--- src/rtl/ecap5_dwbmmi.sv ---
// Single-transaction Wishbone B4 pipelined initiator with a request/done front end
// and a watchdog that aborts a cycle the responder never acknowledges.
module ecap5_dwbmmi #(
   parameter int TIMEOUT = 255
) (
   input  logic        clk_i,
   input  logic        rst_i,
   input  logic        req_i,
   input  logic        req_we_i,
   input  logic [31:0] req_addr_i,
   input  logic [31:0] req_data_i,
   input  logic [3:0]  req_sel_i,
   output logic        busy_o,
   output logic        done_o,
   output logic        err_o,
   output logic [31:0] rdata_o,
   output logic [31:0] wb_adr_o,
   output logic [31:0] wb_dat_o,
   input  logic [31:0] wb_dat_i,
   output logic        wb_we_o,
   output logic [3:0]  wb_sel_o,
   output logic        wb_stb_o,
   input  logic        wb_ack_i,
   output logic        wb_cyc_o,
   input  logic        wb_stall_i
);

   localparam int CW = (TIMEOUT > 0) ? $clog2(TIMEOUT + 1) : 1;
   localparam logic [CW-1:0] TMO     = CW'(TIMEOUT);
   localparam logic [CW-1:0] CNT_MAX = '1;

   typedef enum logic [1:0] {IDLE, REQ, WAIT} state_t;

   state_t        state;
   logic [CW-1:0] cnt;
   logic          ack_ok;
   logic          tmo_hit;

   // An ack only counts once the address phase has been (or is being) accepted.
   always_comb begin
      ack_ok  = 1'b0;
      tmo_hit = 1'b0;
      ack_ok  = wb_ack_i && ((state == REQ && !wb_stall_i) || state == WAIT);
      tmo_hit = (TIMEOUT != 0) && (state != IDLE) && (cnt == TMO) && !ack_ok;
   end

   always_ff @(posedge clk_i) begin
      if (rst_i) begin
         state    <= IDLE;
         cnt      <= '0;
         busy_o   <= 1'b0;
         done_o   <= 1'b0;
         err_o    <= 1'b0;
         rdata_o  <= '0;
         wb_adr_o <= '0;
         wb_dat_o <= '0;
         wb_we_o  <= 1'b0;
         wb_sel_o <= '0;
         wb_stb_o <= 1'b0;
         wb_cyc_o <= 1'b0;
      end else begin
         done_o <= 1'b0;
         err_o  <= 1'b0;
         case (state)
            IDLE: begin
               if (req_i) begin
                  wb_adr_o <= req_addr_i;
                  wb_dat_o <= req_data_i;
                  wb_we_o  <= req_we_i;
                  wb_sel_o <= req_sel_i;
                  wb_cyc_o <= 1'b1;
                  wb_stb_o <= 1'b1;
                  busy_o   <= 1'b1;
                  cnt      <= '0;
                  state    <= REQ;
               end
            end
            REQ, WAIT: begin
               if (ack_ok || tmo_hit) begin
                  wb_cyc_o <= 1'b0;
                  wb_stb_o <= 1'b0;
                  busy_o   <= 1'b0;
                  done_o   <= 1'b1;
                  err_o    <= tmo_hit;
                  state    <= IDLE;
                  if (tmo_hit)
                     rdata_o <= '0;
                  else if (!wb_we_o)
                     rdata_o <= wb_dat_i;
               end else begin
                  if (state == REQ && !wb_stall_i) begin
                     wb_stb_o <= 1'b0;
                     state    <= WAIT;
                  end
                  if (cnt != CNT_MAX)
                     cnt <= cnt + 1'b1;
               end
            end
            default: state <= IDLE;
         endcase
      end
   end

endmodule
--- config.mk ---
export PLATFORM = asap7
export DESIGN_NAME = ecap5_dwbmmi
export DESIGN_NICKNAME = d
export VERILOG_FILES = /design/src/rtl/ecap5_dwbmmi.sv
export SDC_FILE = /design/constraint.sdc
export NUM_CORES = 1
export LEC_CHECK = 0
export BUFFER_PORTS_ARGS = -buffer_cell BUFx4_ASAP7_75t_R
export CORE_MARGIN = 0.75
export CORE_UTILIZATION = 46
export CORNER = TC
export DETAILED_ROUTE_END_ITERATION = 10
export HOLD_SLACK_MARGIN = 10.0
export PLACE_DENSITY = 0.84
export SLEW_MARGIN = 25
export SYNTH_ARGS = -nofsm -noshare
export SYNTH_HDL_FRONTEND = slang
export SYNTH_SLANG_ARGS = --single-unit
--- constraint.sdc ---
# times in ps, capacitances in fF
create_clock -name clk_i -period 324 [get_ports clk_i]
set_input_delay 16.2 -clock clk_i [delete_from_list [all_inputs] [get_ports clk_i]]
set_output_delay 16.2 -clock clk_i [all_outputs]
set_load 1 [all_outputs]
Yosys cells after proc, flatten, opt, wreduce, memory -nomap -nowiden

Index checks and enable logic that the tools add are counted.

$add $sub $neg: 1
Reductions and logical operators: 20
Mux-type cells: 17
Bitwise logic cells: 2
Equality and inequality tests: 10

Operators with widths:

| operator                                            | count |
|---|---|
| two-way mux 32 bit                                  | 2 |
| two-way mux 8 bit                                   | 3 |
| one-hot mux 8 bit (2 select lines)                  | 1 |
| AND reduction 3 bit                                 | 3 |
| adder 8 x 1 -> 8 bit, second input constant         | 1 |
| equality test 8 bit, second input constant          | 1 |
| != test 2 bit, second input constant                | 4 |
| != test 8 bit, second input constant                | 1 |
| two-way mux 2 bit                                   | 3 |
| two-way mux 1 bit                                   | 5 |
| logical AND 1 bit                                   | 4 |
| one-hot mux 1 bit (2 select lines)                  | 2 |
| one-hot mux 2 bit (2 select lines)                  | 1 |
| AND reduction 2 bit                                 | 2 |
| AND reduction 4 bit                                 | 1 |
| nonzero test 2 bit                                  | 2 |
| OR reduction 2 bit                                  | 2 |
| != test 3 bit, second input constant                | 1 |
| OR reduction 3 bit                                  | 1 |
| equality test 2 x 1 -> 1 bit, second input constant | 1 |
| equality test 2 bit, second input constant          | 1 |
| logical NOT 1 bit                                   | 2 |
| logical NOT 2 bit                                   | 1 |
| logical OR 1 bit                                    | 2 |
| 2 further kinds                                     | 3 |

Register bits: 115
Output and inout bits: 106
Logic and storage cells: 61

Depth between registers and ports, before layout

Gate-level depths: netlist of the first run.

Depth after elaboration: 9
Depth in mapped cells: 8
Gate-level depth less buffers: 5

Least setup slack after synthesis of the first run

OpenSTA, ideal clock, no wires.

Path type: register -> register
Start: register cnt[0]
End: register rdata_o[18]
Library setup time: 6.8 ps
Required time: 317.2 ps
Data arrival time: 315.3 ps
Stages on the path, launching flop included: 7
Path slack: 2.0 ps
Cells stage by stage: DFFHQNx1 OR4x1 OR5x1 OR3x2 BUFx6f AO221x1 OA211x2

Word-level cells in the longest chain between the ends: 5
Elaborated cells between the ends (all ways): 7
Classes of those cells: eq/ne (2); mux (1); reduce/logical (4)

Ends and longest elaborated chain:

| what                                                                        | RTL line | text |
|---|---|---|
| start, declared                                                             | 35       | `logic [CW-1:0] cnt;` |
| start signal, assigned                                                      | 96       | `cnt <= cnt + 1'b1;` |
| equality test 8 bit (*)                                                     | 44       | `tmo_hit = (TIMEOUT != 0) && (state != IDLE) && (cnt == TMO) && !ack_ok;` |
| logical AND 1 bit (*) (2 in a row)                                          | 44       |  |
| != test 2 x 1 -> 1 bit (no source line) or logical OR 1 bit (tied branches) | -        |  |
| AND reduction 3 bit (no source line)                                        | -        |  |
| end signal, assigned                                                        | 89       | `rdata_o <= wb_dat_i;` |
| end, declared                                                               | 16       | `output logic [31:0] rdata_o,` |

Every way passes the cells marked *; elsewhere a longest branch is shown, timed or not.
A chain may end at the register's enable or synchronous reset.

Worst setup path after layout of the first run

Start: register cnt[3]
End: register rdata_o[28]

The elaborated chain is that of the path after synthesis.

==> results.md, run 1 <==
* Sequential element share of the synthesized area at 43.6%
* Max Buffers Root-to-Sink at 2
* Synth Instances at 608
* LEAKAGE at 122 nW
* R2r worst-path depth at 5
* RSZ-0062 raised after global routing: false
* Reg-to-Reg Start: cnt[3]
* Via density at 6.63
* Vias after detailed routing at 7418
* Layout cell share with drive strength beyond 1 at 67.6%
* CTS buffer count at 17
* Hold path depth at 5
* Starting DRC count in detailed routing at 193
* Nets at 1118
* Kind of critical path: register to register
* H-tree Lvls at 4
* Core area at 164 µm²
* Achievable Freq at 3.16 GHz
* Final hold violations at 0
* Sequential power share at 36.6%
* GR Util M4 at 3.24%
* Drt first pass iters at 5
* Placer congestion estimate at 0.578
* Die area at 208 µm²
* Reg2Reg Capture Point: rdata_o[28]
* Largest net degree at the start of global routing at 61
* Clock power share at 43.0%
* Hold crit path type: primary input to register
* Global route total overflow at 0
* Distinct cells, synth at 29
* Cell Rows at 47
* Final critical-path required period at 316 ps
* Setup TNS at 0 ps
* Placed Instances at 877
* Rel. slew slack at 54.8%
* Syn Area/Cell at 0.127 µm²
* Clk sink count at 115
* Internal at 977 µW
* Antenna-violating nets left at 0
* Post-Syn Nets at 714
* M4 wire length at 213 µm
* Slew at the pin closest to its max-slew limit at 145 ps
* First-pass GRT wire length at 3350 µm
* I/O Pins at 212
* M3 wire length at 1180 µm
* Flop2flop setup slack at 8 ps
* WL per Instance at 1.95 µm
* Clock slew at reported path FFs at 15 ps
* Antenna fix cells at 0
* Synth Warn # at 1
* HPWL after detailed placement at 1270 µm
* Worst setup EP type: register
* Hold Crit Start: wb_ack_i
* Dpl ws at 1.58 ps
* Logic gate share of total power at 20.4%
* Final slew viol count at 0
* M2 GRT Util at 23.3%
* Die Y at 14.4 µm
* Switching share of power at 23.4%
* Outcome: finished, final reports clean
* Routed WL at 2190 µm
* Vias in the first global route at 7238
* Port Buffer Count at 211
* WL M2 at 655 µm
* Pwr dens at 10600 mW/mm²
* Gr busiest metal: M3
* Initial core utilization at 47.0%
* Net switching power at 298 µW
* Worst EP arrival at 390 ps
* WP data required at 398 ps
* Final setup violation count at 0
* Cell Count, Final, Fillers Out at 1119
* Fin crit share at 97.6%
* Total track usage at 12.4%
* #FFs+latches synth at 115
* Max-cap viol count at 0
* Root buffer cell: BUFx4
* Worst Hold Slack at 16.8 ps
* Final setup skew at 4.94 ps
* Post-route DRC at 0
* Peak supply drop at 3650 µV
* Critical Path Start Type: register
* Clock latency on the worst-skew pair at 82 ps
* Die width at 14.4 µm
* Worst Hold End: done_o
* Setup slack after layout at 7.90 ps
* Crit Path Max Fanout at 16
* Synthesized cell area at 77.0 µm²
* CTS tree: done
* Area Overhead vs Synth at 56.3%
* Grt M3 use at 28.3%
==> critical path: stages, from the launching register on <==
cell and delay [ps]:
DFFHQNx1 59, OR4x1 49, OR5x1 59, OR3x4 64, AO221x2 40, OA211x2 36
==> worst max path at each step <==
stage,from,to,depth (start not counted)
2_1_floorplan,cnt[0],rdata_o[18],6
3_3_place_gp,cnt[3],rdata_o[28],5
3_5_place_dp,cnt[3],rdata_o[28],5
4_1_cts,cnt[3],rdata_o[29],5
5_1_grt,cnt[3],rdata_o[28],5
6_report,cnt[3],rdata_o[28],5
==> area by class of cell <==
class                      count  area (µm²)
sequential                   115        33.5
fill                         606        43.5
tap                           94        2.74
clock buffer                  24        5.37
multi-input combinational    325        34.4
clock inverter                 8       0.642
inverter                     115        5.04
timing repair buffer         438        38.6
==> routing by layer <==
metal | vias to the layer above | share of wire, %
M1 | 2866 | -
M2 | 3764 | 30
M3 | 620 | 54
M4 | 168 | 9.7
M5 | 0 | 6.1
M6 | 0 | 0
M7 | - | 0
==> synth_stat cells, drive strengths merged <==
cell type  instances  area [µm²]
DFFHQN           115        33.5
INV              115        5.03
OA211            105        12.2
OR2               72        6.30
BUF               54        4.18
AND3              39        3.41
AND2              32        2.80
AO221             32        4.69
OR3                9       0.802
NOR2               6       0.525
AO21               5       0.437
OAI21              5       0.583
OR4                4       0.423
NAND2              3       0.262
AOI21              2       0.233
OA21               2       0.204
AND4               1       0.117
AO22               1       0.131
AO31               1       0.233
AOI211             1       0.175
AOI221             1       0.204
OR5                1       0.117
XNOR2              1       0.160
XOR2               1       0.160
==> flip-flops by register name, summed over array words and instances, names as in the netlist <==
register and cells:
rdata_o 32, wb_adr_o 32, wb_dat_o 32, cnt 8, wb_sel_o 4, state 2, done_o 1, err_o 1
wb_cyc_o 1, wb_stb_o 1, wb_we_o 1
==> stage by stage <==
step | power (mW) | instance area, µm² | util (%)
2_1_floorplan | 0.602 | 77.0 | -
3_3_place_gp | 0.689 | 98.9 | 60.4
3_5_place_dp | 0.692 | 98.9 | 60.4
4_1_cts | 1.27 | 118 | 72.3
5_1_grt | 1.30 | 120 | 73.5
6_report | 1.28 | 120 | 73.5
==> cell usage in the layout, fill, tap and decap left out, drive strengths merged, types with 6 or more instances in the layout <==
master	Yosys	routed
INV	115	123
OR3	9	10
OR2	72	72
OA211	105	105
AND2	32	32
DFFHQN	115	115
AND3	39	39
BUF	54	462
NOR2	6	6
AO221	32	32
==> cell families (layout without fill, tap and decap cells) <==
family | count (synthesis) | after routing | synth area share [%]
xor gates and xnor gates | 2 | 2 | 0.417
and+or+nand+nor | 167 | 168 | 19.2
DFF | 115 | 115 | 43.6
AOI/OAI and AO/OA | 155 | 155 | 24.9
buffers and inverters | 169 | 585 | 12.0
==> power groups by stage <==
stage          Combinational [mW]  Clock (mW)  Sequential, mW
3_3_place_gp                0.210           0           0.479
5_1_grt                     0.271       0.566           0.468
3_5_place_dp                0.213           0           0.479
4_1_cts                     0.251       0.552           0.467
2_1_floorplan               0.124           0           0.478
6_report                    0.261       0.548           0.467
==> what timing repair did <==
| action | 4_1_cts | 5_1_grt |
|---|---|---|
| pin swaps | 1 | 1 |
| endpoints found under the setup margin | 6 | 32 |
| hold buffers | 184 | 24 |
| setup buffers | 0 | 1 |
| cloned | 0 | 1 |
| resized for setup | 1 | 1 |
| endpoints found under the hold margin | 114 | 12 |
Note: power is estimated with default switching activity, not from simulation.
==> run 2: changes to the inputs <==
--- a/config.mk
+++ b/config.mk
@@ -12,6 +12,7 @@
 export DETAILED_ROUTE_END_ITERATION = 10
 export HOLD_SLACK_MARGIN = 10.0
 export PLACE_DENSITY = 0.84
+export RECOVER_POWER = 100
 export SLEW_MARGIN = 25
 export SYNTH_ARGS = -nofsm -noshare
 export SYNTH_HDL_FRONTEND = slang
==> results.md, run 2 (synthesis gave the netlist of run 1 again) <==
* Routed WL at 2190 µm (unchanged)
* Clock slew at reported path FFs at 14 ps (about the same)
* Final slew viol count at 0 (unchanged)
* Placer congestion estimate at 0.578 (unchanged)
* HPWL after detailed placement at 1270 µm (unchanged)
* Setup slack after layout at 8.03 ps (+0.132 ps)
* Worst EP arrival at 390 ps (about the same)
* Pwr Total at 1.28 mW (about the same)
* Cell Rows at 47 (unchanged)
* Dpl ws at 1.58 ps (unchanged)
* Starting DRC count in detailed routing at 184 (-4.7%)
* Net switching power at 299 µW (+0.12%)
* Clk sink count at 115 (unchanged)
* CTS buffer count at 17 (unchanged)
* Commonest non-fill, non-tap cell in the layout: BUFx2
* Internal at 977 µW (about the same)
* Area of the multi-input gates at 34.4 µm² (unchanged)
* Kind of critical path: register to register
* WP data required at 398 ps (about the same)
* Initial core utilization at 47.0% (unchanged)
* M4 wire length at 203 µm (-4.7%)
* Crit path from: cnt[3]
* Pwr dens at 10600 mW/mm² (+0.10%)
* Hold crit path type: primary input to register
* Worst setup EP type: register
* Final critical-path required period at 316 ps (-0.132 ps)
* Die width at 14.4 µm (unchanged)
* Largest net degree at the start of global routing at 61 (unchanged)
* RSZ-0062 raised after global routing: false
* Clock power share at 43.0% (about the same)
* Filler cells at 606 (unchanged)
* LEAKAGE at 122 nW (-0.24%)
* Max layer used: M5
* Port Buffer Count at 211 (unchanged)
* Nets at 1118 (unchanged)
* Via density at 6.62 (-0.11%)
* Final Util at 73.4% (about the same)
* WL per Instance at 1.95 µm (unchanged)
* Most frequent cells in the layout: BUFx2 (213), BUFx4 (212), INVx1 (114), DFFHQNx1 (114), OA211x2 (105)
* Antenna fix cells at 0 (unchanged)
* Reg-to-Reg Start: cnt[3]
* Fin crit share at 97.5% (about the same)
* Switching share of power at 23.4% (+0.027 points)
* Total track usage at 12.4% (unchanged)
* Final setup skew at 4.88 ps (-0.0605 ps)
* Largest registers: rdata_o: 32 flops, wb_adr_o: 32 flops, wb_dat_o: 32 flops
* Hold Crit Start: wb_stall_i
* Die Y at 14.4 µm (unchanged)
* I/O Pins at 212 (unchanged)
* Vias after detailed routing at 7410 (-0.11%)
* Outcome: finished, final reports clean
* Sequential power share at 36.6% (about the same)
* Peak supply drop at 3650 µV (about the same)
* CTS tree: done
* Rel. slew slack at 48.8% (-5.9 points)
* Max-cap viol count at 0 (unchanged)
* Clock latency on the worst-skew pair at 82 ps (about the same)
* Layout cell share with drive strength beyond 1 at 67.6% (unchanged)
* WL M2 at 666 µm (+1.7%)
* Drt first pass iters at 4 (-1)
* H-tree Lvls at 4 (unchanged)
* Crit Path Max Fanout at 16 (unchanged)
* Global route total overflow at 0 (unchanged)
* Post-route DRC at 0 (unchanged)
* Core area at 164 µm² (unchanged)
* First-pass GRT wire length at 3350 µm (unchanged)
* Area Overhead vs Synth at 56.1% (about the same)
* M3 wire length at 1180 µm (-0.42%)
* Setup TNS at 0 ps (unchanged)
* Max Buffers Root-to-Sink at 2 (unchanged)
* Slew at the pin closest to its max-slew limit at 164 ps (+19.0 ps)
* Achievable Freq at 3.16 GHz (about the same)
* Antenna-violating nets left at 0 (unchanged)
* Vias in the first global route at 7238 (unchanged)
* Final hold violations at 0 (unchanged)
* Die area at 208 µm² (unchanged)
* Logic gate share of total power at 20.4% (about the same)
* Root buffer cell: BUFx4
* Critical Path Start Type: register
* Seq. cell area at 33.5 µm² (unchanged)
* Final setup violation count at 0 (unchanged)
==> run 2: repair_timing <==
action | CTS | global route
pin swaps | 1 | 1
cloned | 0 | 1
hold buffers | 184 | 24
endpoints found under the setup margin | 6 | 32
setup buffers | 0 | 1
hold endpoints to repair | 114 | 12
resized for setup | 1 | 1
==> run 2: through the flow <==
stage          hold WS (ps)  instances  area, µm²
2_1_floorplan          41.3        608       77.0
6_report               17.3       1119        120
3_3_place_gp           47.5        877       98.9
3_5_place_dp           48.7        877       98.9
5_1_grt                13.4       1119        120
4_1_cts               -7.04       1093        118
==> run 2: final cells by class <==
| class | instances | share of cell area, % |
|---|---|---|
| repair buffers | 438 | 32.0 |
| multi-input cells | 325 | 28.6 |
| flip-flops and latches | 115 | 27.9 |
| clock buffers | 24 | 4.46 |
| inverters | 115 | 4.20 |
| well taps | 94 | 2.28 |
| clock inverters | 8 | 0.534 |
==> run 2: worst paths after layout <==
kind                       to  slack [ps]  cells past startpoint
setup / recovery  rdata_o[28]           8                      5
hold / removal       state[1]          17                      5
setup reg to reg  rdata_o[28]           8                      5
hold reg to reg      wb_stb_o          63                      1
==> run 2: worst max-delay path: stages (launching register included) <==
cell	delay, ps
DFFHQNx1	59
OR4x1	49
OR5x1	58
OR3x4	64
AO221x2	40
OA211x2	36
==> run 2: routing by layer <==
metal  vias to the layer above  global-route usage (%)
M1                        2866                       -
M2                        3782                    23.3
M3                         580                    28.3
M4                         182                    3.24
M5                           0                    5.20
M6                           0                       0
M7                           -                       0
==> run 2: power by group through the flow <==
| stage | Sequential, mW | Clock, mW | Combinational, mW |
|---|---|---|---|
| 6_report | 0.467 | 0.549 | 0.260 |
| 3_5_place_dp | 0.479 | 0 | 0.213 |
| 3_3_place_gp | 0.479 | 0 | 0.210 |
| 5_1_grt | 0.468 | 0.566 | 0.270 |
| 4_1_cts | 0.467 | 0.552 | 0.251 |
| 2_1_floorplan | 0.478 | 0 | 0.124 |
==> run 3: changes to the inputs <==
--- a/config.mk
+++ b/config.mk
@@ -5,13 +5,14 @@
 export SDC_FILE = /design/constraint.sdc
 export NUM_CORES = 1
 export LEC_CHECK = 0
+export ABC_AREA = 1
 export BUFFER_PORTS_ARGS = -buffer_cell BUFx4_ASAP7_75t_R
 export CORE_MARGIN = 0.75
-export CORE_UTILIZATION = 46
+export CORE_UTILIZATION = 47
 export CORNER = TC
 export DETAILED_ROUTE_END_ITERATION = 10
 export HOLD_SLACK_MARGIN = 10.0
-export PLACE_DENSITY = 0.84
+export PLACE_DENSITY = 0.85
 export RECOVER_POWER = 100
 export SLEW_MARGIN = 25
 export SYNTH_ARGS = -nofsm -noshare
==> results.md, run 3 <==
* Outcome: finished, final reports clean
* LEAKAGE at 130 nW (+6.7%)
* Worst EP arrival at 390 ps (about the same)
* Final setup violation count at 0 (unchanged)
* M4 wire length at 331 µm (+63%)
* Core area at 163 µm² (-0.42%)
* HPWL after detailed placement at 1180 µm (-6.9%)
* Cell Rows at 47 (unchanged)
* Port Buffer Count at 211 (unchanged)
* Nets at 1244 (+11%)
* Post-CTS Resized at 0 (-1)
* Die Y at 14.4 µm (-0.24%)
* Post-synth top flop: DFFHQNx1
* Clock power share at 26.6% (-16 points)
* Vias after detailed routing at 7817 (+5.5%)
* Clock latency on the worst-skew pair at 82 ps (about the same)
* Slew at the pin closest to its max-slew limit at 131 ps (-33.1 ps)
* Drt first pass iters at 4 (unchanged)
* Placed Area at 100 µm² (+1.5%)
* M3 wire length at 1260 µm (+7.1%)
* Most frequent cells in the layout: BUFx2 (318), BUFx4 (212), INVx1 (149), OA21x2 (142), DFFHQNx1 (115)
* Starting DRC count in detailed routing at 143 (-22%)
* Final slew viol count at 0 (unchanged)
* First-pass GRT wire length at 3510 µm (+4.7%)
* Syn Area/Cell at 0.125 µm² (-1.6%)
* Max-cap viol count at 0 (unchanged)
* Hold path depth at 6 (+1)
* Total track usage at 13.2% (+0.78 points)
* Post-route DRC at 0 (unchanged)
* Peak supply drop at 5460 µV (+50%)
* Final setup skew at 4.60 ps (-0.286 ps)
* Synth area leader: DFFHQNx1
* Share of the synthesized area in the top cell type at 42.9% (-0.71 points)
* Commonest non-fill, non-tap cell in the layout: BUFx2
* Vias in the first global route at 7022 (-3.0%)
* Synth cell count leaders: INVx1 (151), OA21x2 (142), DFFHQNx1 (115)
* Root buffer cell: BUFx4
* Global route total overflow at 0 (unchanged)
* Synth Warn # at 1 (unchanged)
* Routed WL at 2450 µm (+12%)
* I/O Pins at 212 (unchanged)
* Pwr dens at 15800 mW/mm² (+49%)
* Distinct cells, synth at 24 (-17%)
* Clk sink count at 115 (unchanged)
* Final hold violations at 0 (unchanged)
* Area contributors post-synth: DFFHQNx1 (43%), OA21x2 (19%), INVx1 (8.4%)
* Pwr Total at 2.04 mW (+60%)
* R2r worst-path depth at 5 (unchanged)
* Area Overhead vs Synth at 64.7%
* Fin crit share at 98.2% (+0.69 points)
* Hold crit path type: primary input to register
* Post-synth ARST share at 0% (unchanged)
* Count leader, synth: INVx1
* CTS tree: done
* Kind of critical path: register to register
* Antenna-violating nets left at 0 (unchanged)
* Final critical-path required period at 318 ps (+2.25 ps)
* Switching share of power at 31.8% (+8.4 points)
* Die width at 14.4 µm (-0.24%)
* Worst Hold Slack at 11.5 ps (-5.83 ps)
* Internal at 1.39 mW (+42%)
* Max Buffers Root-to-Sink at 2 (unchanged)
* Crit Path Max Fanout at 37 (+21)
* Initial core utilization at 48.0% (+0.97 points)
* Largest net degree at the start of global routing at 78 (+28%)
* Final Instance Area at 129 µm² (+7.2%)
* Layout cell share with drive strength beyond 1 at 63.2% (-4.4 points)
* Largest registers: rdata_o: 32 flops, wb_adr_o: 32 flops, wb_dat_o: 32 flops
* Antenna fix cells at 0 (unchanged)
* Clock slew at reported path FFs at 14 ps (about the same)
* Critical Path Start Type: register
* Post-Syn Nets at 734 (+2.8%)
* #FFs+latches synth at 115 (unchanged)
* CTS buffer count at 17 (unchanged)
* # Post-CTS Setup Buffers at 0 (unchanged)
* Sequential element share of the synthesized area at 42.9% (-0.71 points)
* Logic gate share of total power at 42.7% (+22 points)
* WL per Instance at 1.96 µm (+0.48%)
* WP data required at 396 ps (-2 ps)
* Net switching power at 650 µW (+120%)
* Sequential power share at 30.7% (-5.9 points)
* Synthesized cell area at 78.2 µm² (+1.6%)
* Die area at 207 µm² (-0.47%)
* Achievable Freq at 3.14 GHz (-0.71%)
* Placer congestion estimate at 0.563 (-2.6%)
* WL M2 at 753 µm (+13%)
* Synth Instances at 628 (+3.3%)
* Rel. slew slack at 59.2% (+10 points)
* Via density at 6.28 (-5.2%)
* H-tree Lvls at 4 (unchanged)
* Worst setup EP type: register
[run 3: changes by cell type in the layout (fill, tap and decap cells not counted), sizes merged, moves of 28 or more]
cell   previous run  this run
OA211           105         0
INV             123       158
AND2             32         2
OR4               4        32
AND3             39         3
OA21              2       142
AOI21             2        48
OR2              72         0
BUF             462       564
OAI21             5        50
AO221            32         0
[run 3: layout make-up]
type / count / area, µm²
clock buffer: 28 / 5.61
tap: 94 / 2.74
inverter: 154 / 6.82
multi-input combinational: 314 / 34.1
clock inverter: 4 / 0.292
timing repair buffer: 536 / 45.7
sequential: 115 / 33.5
fill: 570 / 34.2
[run 3: timing repair]
| item | 4_1_cts | 5_1_grt |
|---|---|---|
| hold endpoints to repair | 112 | 49 |
| hold buffers | 189 | 123 |
| endpoints found under the setup margin | 0 | 1 |
[run 3: logic make-up after synthesis]
kind of cell / synth area share, %
compound gates: 33.4
xor+xnor: 0.429
buf+inv: 13.5
flops: 42.9
simple gates: 9.82
[run 3: power groups by stage]
stage	clock network (mW)	logic, mW	registers (mW)
final	0.544	0.870	0.626
after global routing	0.559	0.902	0.630
after CTS	0.541	0.815	0.622
after detailed placement	0	0.721	0.635
after global placement	0	0.717	0.633
after floorplan	0	0.516	0.628
[run 3: stage by stage]
step	TNS (ps)	setup slack (ps)	util (%)	std cells
3_5_place_dp	0	21.9	61.5	901
2_1_floorplan	0	49.8	-	628
6_report	0	5.78	79.0	1245
3_3_place_gp	0	27.5	61.5	901
5_1_grt	-3.90	-2.26	79.0	1245
4_1_cts	0	17.8	73.6	1122
[run 3: worst max-delay path, stage by stage, from the launching register on]
cell and delay, ps:
DFFHQNx1 85, XNOR2x1 40, BUFx3 57, NOR3x2 58, NAND2x1 34, AOI21x1 15
[run 3: layer usage]
layer	up-vias	track usage, %	part of all wire (%)
M5	2	3.94	3.8
M6	2	0	0
M4	125	6.68	14
M2	4027	26.9	31
M3	634	26.6	52
M7	-	0.247	0.20
M1	3027	-	-
[run 3: final timing paths]
| kind | start | to | slack, ps |
|---|---|---|---|
| worst min-delay path | wb_dat_i[24] | rdata_o[24] | 11 |
| worst min register to register | cnt[7] | cnt[7] | 56 |
| worst max-delay path | state[1] | state[0] | 6 |
| worst max register to register | state[1] | state[0] | 6 |
